### config.mk
export PLATFORM = asap7
export DESIGN_NAME = ark_stream
export DESIGN_NICKNAME = d
export VERILOG_FILES = /design/src/rtl/ark_pkg.sv /design/src/rtl/ark_key_bank.sv /design/src/rtl/ark_stream.sv
export SDC_FILE = /design/constraint.sdc
export NUM_CORES = 2
export LEC_CHECK = 0
export BUFFER_PORTS_ARGS = -buffer_cell BUFx4_ASAP7_75t_R
export CORE_UTILIZATION = 30
export CORNER = BC
export CTS_CLUSTER_SIZE = 30
export DETAILED_ROUTE_END_ITERATION = 6
export GPL_TIMING_DRIVEN = 0
export MAX_ROUTING_LAYER = M5
export PLACE_DENSITY = 0.53
export SETUP_SLACK_MARGIN = 15.0
export SYNTH_ARGS = -nofsm -noshare
export SYNTH_HDL_FRONTEND = slang
export SYNTH_SLANG_ARGS = --single-unit
### constraint.sdc
# times in ps, capacitances in fF
create_clock -name clk -period 4480 [get_ports clk]
set_input_delay 1344 -clock clk [delete_from_list [all_inputs] [get_ports clk]]
set_output_delay 1344 -clock clk [all_outputs]
set_load 3 [all_outputs]
### src/rtl/ark_pkg.sv
// ark_pkg: shared definitions for the AddRoundKey stream block.
//   - ARK_DATA_W / ARK_NUM_KEYS : default state width and round-key bank depth
//   - skid_state_e              : occupancy of the two-entry output buffer
//   - kidx_w_for()              : key index width needed to address a bank
package ark_pkg;

  localparam int ARK_DATA_W   = 128;
  localparam int ARK_NUM_KEYS = 11;

  // EMPTY: nothing buffered, ONE: main register valid, TWO: main + skid valid
  typedef enum logic [1:0] {
    EMPTY = 2'd0,
    ONE   = 2'd1,
    TWO   = 2'd2
  } skid_state_e;

  // Smallest index width able to address n entries (at least 1 bit).
  function automatic int kidx_w_for(input int n);
    if (n <= 2) return 1;
    return $clog2(n);
  endfunction

endpackage

### src/rtl/ark_key_bank.sv
// ark_key_bank: round-key storage.
//   clk, rst : clock, asynchronous active-high reset (clears every entry)
//   we, waddr, wdata : single write port; out-of-range addresses are dropped
//   raddr, rdata     : combinational read port; out-of-range reads return 0
// A write becomes visible on rdata from the cycle after the write edge, so a
// same-cycle read returns the old contents.
module ark_key_bank import ark_pkg::*; #(
  parameter int DATA_W   = ARK_DATA_W,
  parameter int NUM_KEYS = ARK_NUM_KEYS,
  parameter int KIDX_W   = kidx_w_for(NUM_KEYS)
) (
  input  logic              clk,
  input  logic              rst,
  input  logic              we,
  input  logic [KIDX_W-1:0] waddr,
  input  logic [DATA_W-1:0] wdata,
  input  logic [KIDX_W-1:0] raddr,
  output logic [DATA_W-1:0] rdata
);

  localparam logic [KIDX_W:0] NK = (KIDX_W+1)'(NUM_KEYS);

  logic [DATA_W-1:0] mem [NUM_KEYS];

  logic waddr_ok;
  logic raddr_ok;

  assign waddr_ok = ({1'b0, waddr} < NK);
  assign raddr_ok = ({1'b0, raddr} < NK);

  always_ff @(posedge clk or posedge rst) begin
    if (rst) begin
      for (int i = 0; i < NUM_KEYS; i++) mem[i] <= '0;
    end else if (we && waddr_ok) begin
      mem[waddr] <= wdata;
    end
  end

  // Out-of-range index reads as an all-zero key: data passes unchanged.
  assign rdata = raddr_ok ? mem[raddr] : '0;

endmodule

### src/rtl/ark_stream.sv
// ark_stream: streaming AddRoundKey (out_data = in_data XOR bank[in_kidx]).
//   clk, rst                     : clock, asynchronous active-high reset
//   key_we, key_waddr, key_wdata : round-key bank write port (never stalls flow)
//   in_valid, in_ready, in_data, in_kidx     : input stream
//   out_valid, out_ready, out_data, out_kidx : output stream
//   err_kidx  : one-cycle pulse the cycle after accepting an out-of-range index
//   state_dbg : current buffer occupancy state (skid_state_e encoding)
//
// Handshake: a beat moves on a rising edge where valid and ready are both
// high; valid, once raised, holds with its payload stable until that edge.
//
// The XOR happens at acceptance, so the key captured is the bank content
// before any same-cycle write. Results sit in a main register with a skid
// register behind it; in_ready is registered and only drops when both are
// full, which keeps full throughput without a combinational ready path.
module ark_stream import ark_pkg::*; #(
  parameter int DATA_W   = ARK_DATA_W,
  parameter int NUM_KEYS = ARK_NUM_KEYS,
  parameter int KIDX_W   = kidx_w_for(NUM_KEYS)
) (
  input  logic              clk,
  input  logic              rst,
  input  logic              key_we,
  input  logic [KIDX_W-1:0] key_waddr,
  input  logic [DATA_W-1:0] key_wdata,
  input  logic              in_valid,
  output logic              in_ready,
  input  logic [DATA_W-1:0] in_data,
  input  logic [KIDX_W-1:0] in_kidx,
  output logic              out_valid,
  input  logic              out_ready,
  output logic [DATA_W-1:0] out_data,
  output logic [KIDX_W-1:0] out_kidx,
  output logic              err_kidx,
  output logic [1:0]        state_dbg
);

  localparam logic [KIDX_W:0] NK = (KIDX_W+1)'(NUM_KEYS);

  skid_state_e       state;
  skid_state_e       next_state;
  logic [DATA_W-1:0] key_rdata;
  logic [DATA_W-1:0] result;
  logic [DATA_W-1:0] main_data;
  logic [KIDX_W-1:0] main_kidx;
  logic [DATA_W-1:0] skid_data;
  logic [KIDX_W-1:0] skid_kidx;
  logic              accept;
  logic              drain;
  logic              kidx_bad;

  ark_key_bank #(
    .DATA_W   (DATA_W),
    .NUM_KEYS (NUM_KEYS),
    .KIDX_W   (KIDX_W)
  ) u_bank (
    .clk   (clk),
    .rst   (rst),
    .we    (key_we),
    .waddr (key_waddr),
    .wdata (key_wdata),
    .raddr (in_kidx),
    .rdata (key_rdata)
  );

  assign accept   = in_valid && in_ready;
  assign drain    = out_valid && out_ready;
  assign result   = in_data ^ key_rdata;
  assign kidx_bad = ({1'b0, in_kidx} >= NK);

  always_comb begin
    next_state = state;
    unique case (state)
      EMPTY: if (accept) next_state = ONE;
      ONE: begin
        if (accept && !drain)      next_state = TWO;
        else if (!accept && drain) next_state = EMPTY;
      end
      TWO:     if (drain) next_state = ONE;
      default: next_state = EMPTY;
    endcase
  end

  always_ff @(posedge clk or posedge rst) begin
    if (rst) begin
      state     <= EMPTY;
      in_ready  <= 1'b0;
      out_valid <= 1'b0;
      err_kidx  <= 1'b0;
      main_data <= '0;
      main_kidx <= '0;
      skid_data <= '0;
      skid_kidx <= '0;
    end else begin
      state     <= next_state;
      // Ready/valid follow the state being entered, so they stay registered.
      in_ready  <= (next_state != TWO);
      out_valid <= (next_state != EMPTY);
      err_kidx  <= accept && kidx_bad;
      unique case (state)
        EMPTY: begin
          if (accept) begin
            main_data <= result;
            main_kidx <= in_kidx;
          end
        end
        ONE: begin
          if (accept && drain) begin
            main_data <= result;
            main_kidx <= in_kidx;
          end else if (accept) begin
            // Main is still waiting downstream; park the new beat behind it.
            skid_data <= result;
            skid_kidx <= in_kidx;
          end
        end
        TWO: begin
          if (drain) begin
            main_data <= skid_data;
            main_kidx <= skid_kidx;
          end
        end
        default: ;
      endcase
    end
  end

  assign out_data  = main_data;
  assign out_kidx  = main_kidx;
  assign state_dbg = state;

endmodule

==> flow_results.xml <==
<?xml version="1.0" encoding="UTF-8"?>
<metrics>
  <group name="status">
    <metric name="status" unit="">complete, but fails checks</metric>
    <metric name="failed_checks" unit="">max-slew violations</metric>
  </group>
  <group name="synthesis">
    <metric name="post_synth_xor_area_fraction" unit="%">1.70</metric>
    <metric name="yosys.area.top_type_share" unit="%">48.2</metric>
    <metric name="synth_common_cells" unit="">DFFASRHQNx1, NAND2x1, OA21x2</metric>
    <metric name="synthMostInstantiatedCell" unit="">DFFASRHQNx1</metric>
    <metric name="syn_area_per_cell" unit="µm²">0.153</metric>
    <metric name="netlist_top_cells_area" unit="">DFFASRHQNx1, OA21x2, NAND2x1, AO21x1, BUFx2</metric>
    <metric name="seq_area_frac_synth" unit="%">48.2</metric>
    <metric name="synth.ff_latch_count" unit="">1677</metric>
    <metric name="yosys.area_share.adder" unit="%">0</metric>
    <metric name="post-synth-top-area-cell" unit="">DFFASRHQNx1</metric>
    <metric name="syn-cell-area" unit="µm²">1320</metric>
    <metric name="synth-main-ff-cell" unit="">DFFASRHQNx1</metric>
    <metric name="synthesis.yosys.warnings" unit="">1</metric>
    <metric name="netlist_instances" unit="">8607</metric>
    <metric name="synth_compound_gate_area_share" unit="%">27.7</metric>
    <metric name="postSynth.asyncResetShare" unit="%">100</metric>
    <metric name="synth_comb_area_leader" unit="">compound AO/OA/AOI/OAI gates</metric>
    <metric name="post_synth_and_or_nand_nor_area_fraction" unit="%">17.2</metric>
    <metric name="ys_types" unit="">27</metric>
  </group>
  <group name="critical_path">
    <metric name="crit_required" unit="ps">4586</metric>
    <metric name="critical_path.endpoint_type" unit="">async pin</metric>
    <metric name="worstSetupPathType" unit="">primary input to async pin</metric>
    <metric name="crit_start_category" unit="">primary input</metric>
    <metric name="cp.arrival" unit="ps">1865</metric>
    <metric name="worst-path-max-fanout" unit="">96</metric>
  </group>
  <group name="power_and_ir_drop">
    <metric name="p_int" unit="µW">1430</metric>
    <metric name="power.sequential.fraction" unit="%">40.3</metric>
    <metric name="p_leak" unit="µW">0.788</metric>
    <metric name="power.ir.vdd_worst" unit="V">0.000704</metric>
    <metric name="power.combinational.fraction" unit="%">33.5</metric>
    <metric name="power.density_cell_area" unit="nW/µm²">1370</metric>
    <metric name="sw_frac_of_total" unit="%">30.9</metric>
    <metric name="total_switching_power" unit="µW">641</metric>
    <metric name="clkPwrFrac" unit="%">26.2</metric>
  </group>
  <group name="global_route">
    <metric name="grt_use_total" unit="%">13.3</metric>
    <metric name="vias_in_the_first_global_route" unit="">82600</metric>
    <metric name="grt_start_max_net_pins" unit="">97</metric>
    <metric name="grt_first_pass_wirelength" unit="µm">57500</metric>
    <metric name="grt-ovfl-total" unit="">0</metric>
  </group>
  <group name="final_layout">
    <metric name="final.fill_count" unit="">20100</metric>
    <metric name="syn_to_final_growth" unit="%">14.7</metric>
    <metric name="number_of_antenna_cells_inserted" unit="">0</metric>
    <metric name="fraction_of_final_layout_cells_with_drive_strength_greater_than_1" unit="%">36.5</metric>
    <metric name="multi_input_area" unit="µm²">615</metric>
    <metric name="final-seq-area" unit="µm²">636</metric>
    <metric name="nets" unit="">11100</metric>
  </group>
  <group name="sta">
    <metric name="timing.final.setup_violations" unit="">0</metric>
    <metric name="finalMaxSlewViolations" unit="">11</metric>
    <metric name="clock.fmax" unit="MHz">569</metric>
    <metric name="hold_viol_final" unit="">0</metric>
    <metric name="finalCriticalPeriod" unit="ps">1759</metric>
    <metric name="setup_tns" unit="ps">0</metric>
    <metric name="maxSlewHeadroom" unit="%">-2.20</metric>
    <metric name="timing.final.crit_share" unit="%">39.3</metric>
    <metric name="fin_worst_skew" unit="ps">11.3</metric>
    <metric name="setup_repair_after_global_routing_missed_its_margin" unit="">no</metric>
    <metric name="final.hold.worst_slack" unit="ps">47.1</metric>
    <metric name="tightest_slew" unit="ps">327</metric>
  </group>
  <group name="clock_network">
    <metric name="cts_repair_resize_count" unit="">0</metric>
    <metric name="clock_tree.root_cell" unit="">BUFx16f</metric>
    <metric name="clock_sink_count" unit="">1677</metric>
    <metric name="worst_setup_hold_path_clk_slew" unit="ps">14</metric>
    <metric name="postCtsSetupBuffers" unit="">0</metric>
    <metric name="clock_tree_from_tritoncts" unit="">built</metric>
    <metric name="clock_tree.htree_level_count" unit="">3</metric>
    <metric name="holdBufCountCts" unit="">0</metric>
    <metric name="clock_latency_of_the_later_clocked_register_in_the_worst_skew_pair" unit="ps">88</metric>
    <metric name="cts_buffers" unit="">90</metric>
    <metric name="clockBufferDepth" unit="">3</metric>
  </group>
  <group name="drt">
    <metric name="m4_length" unit="µm">3830</metric>
    <metric name="antenna_nets_post_route" unit="">0</metric>
    <metric name="detailedRoute.firstIterationViolations" unit="">1896</metric>
    <metric name="detailroute.via_count" unit="">94500</metric>
    <metric name="route.final.wire_length" unit="µm">41200</metric>
    <metric name="remaining_drc_errors" unit="">0</metric>
    <metric name="avgViaCountPerCell" unit="">8.14</metric>
    <metric name="wl_m3" unit="µm">20100</metric>
    <metric name="wl_m2" unit="µm">16000</metric>
    <metric name="drtPass1Iterations" unit="">6</metric>
    <metric name="avgRoutedWirePerCell" unit="µm">3.55</metric>
  </group>
  <group name="job">
    <metric name="cap_violations" unit="">0</metric>
  </group>
  <group name="floorplanning">
    <metric name="floorplan.initialDensity" unit="%">30.1</metric>
    <metric name="design.core.area" unit="µm²">4380</metric>
    <metric name="dieWidth" unit="µm">68.3</metric>
    <metric name="rows" unit="">245</metric>
    <metric name="die_height" unit="µm">68.3</metric>
    <metric name="ioPinCount" unit="">406</metric>
    <metric name="fp.dieArea" unit="µm²">4670</metric>
  </group>
  <group name="hold_path">
    <metric name="worst_hold_path_type" unit="">flip-flop to flip-flop</metric>
  </group>
  <group name="place">
    <metric name="place.port_buffers" unit="">401</metric>
    <metric name="place.gp.congestion" unit="">0.650</metric>
    <metric name="detailed_place_hpwl" unit="µm">30800</metric>
  </group>
</metrics>
==> stage by stage <==
step                instance area [µm²]  setup slack (ps)  total power (µW)  util (%)  cells
floorplan                          1390              1502              1450         -  10300
global placement                   1460               646              1620      33.2  11400
detailed placement                 1460              2815              1540      33.4  11400
CTS                                1510              2920              2080      34.6  11600
global route                       1510              2742              2140      34.6  11600
finish                             1510              2721              2080      34.6  11600
==> registers in the layout, indices dropped and copies added (netlist names) <==
register,flops
skid_data,128
in_ready,1
u_bank.mem,1408
out_kidx,4
skid_kidx,4
out_data,128
out_valid,1
state_dbg,2
err_kidx,1
==> critical path: stages <==
cell,delay [ps]
BUFx4,18
INVx6,14
BUFx16f,30
BUFx16f,35
BUFx16f,35
BUFx16f,42
BUFx16f,39
==> layout make-up <==
| cell class | count | share of cell area [%] |
|---|---|---|
| plain buffers | 834 | 4.13 |
| clock buffers | 140 | 3.24 |
| clock inverters | 26 | 0.218 |
| inverters | 149 | 0.438 |
| multi-input cells | 5946 | 40.6 |
| flip-flops and latches | 1677 | 42.0 |
| well taps | 737 | 1.42 |
| tie cells | 1677 | 4.84 |
| repair buffers | 421 | 3.13 |
==> power groups by stage <==
stage          Clock, µW  Sequential (µW)  Combinational [µW]
2_1_floorplan          0              892                 553
3_3_place_gp           0              933                 687
3_5_place_dp           0              847                 694
4_1_cts              552              835                 697
5_1_grt              567              843                 726
6_report             544              837                 695
==> logic make-up after synthesis <==
kind of cell	Yosys count
flip-flops	1677
AO/OA/AOI/OAI	3220
other	1
AND/OR/NAND/NOR	2598
buffers and inverters	983
XOR/XNOR	128
==> cell usage in the layout (no fill, tap or decap), types with 4 or more instances in the layout <==
cell            n
AOI211x1      256
OR2x2         129
BUFx24         92
INVx4           5
INVx1         145
OA222x2       128
AO22x1        156
INVx3          12
BUFx2         793
BUFx16f        21
TIEHIx1      1677
AND3x1        132
BUFx12         25
AO21x1        777
BUFx4         401
OAI22x1       128
OR3x1         136
AND2x2        645
AO221x1       128
NAND2x1      1546
OA21x2       1541
OA211x2         4
AO22x2        100
BUFx8          10
OR4x1           7
XNOR2x1       128
BUFx6f         15
DFFASRHQNx1  1677
BUFx3          35
==> path summary, 6_finish.rpt <==
check / from / endpoint / slack [ps] / cells after the start
max in group clk: key_we / u_bank.mem[263] / 2931 / 9
min: u_bank.mem[491] / u_bank.mem[491] / 47 / 2
min reg2reg: u_bank.mem[491] / u_bank.mem[491] / 47 / 2
min in group asynchronous: rst / out_data[37] / 1264 / 2
max reg2reg: state_dbg[0] / out_data[104] / 4160 / 5
max: rst / u_bank.mem[477] / 2721 / 7
==> per-layer routing <==
layer  up-vias  track usage [%]  share of wire, %
M7           -                -                 0
M6           0                -                 0
M5           0             1.85               2.9
M4         533             2.63               9.3
M3        5538             21.0                49
M2       56200             24.5                39
M1       32200                -                 -
Note: power is estimated with default switching activity, not from simulation.
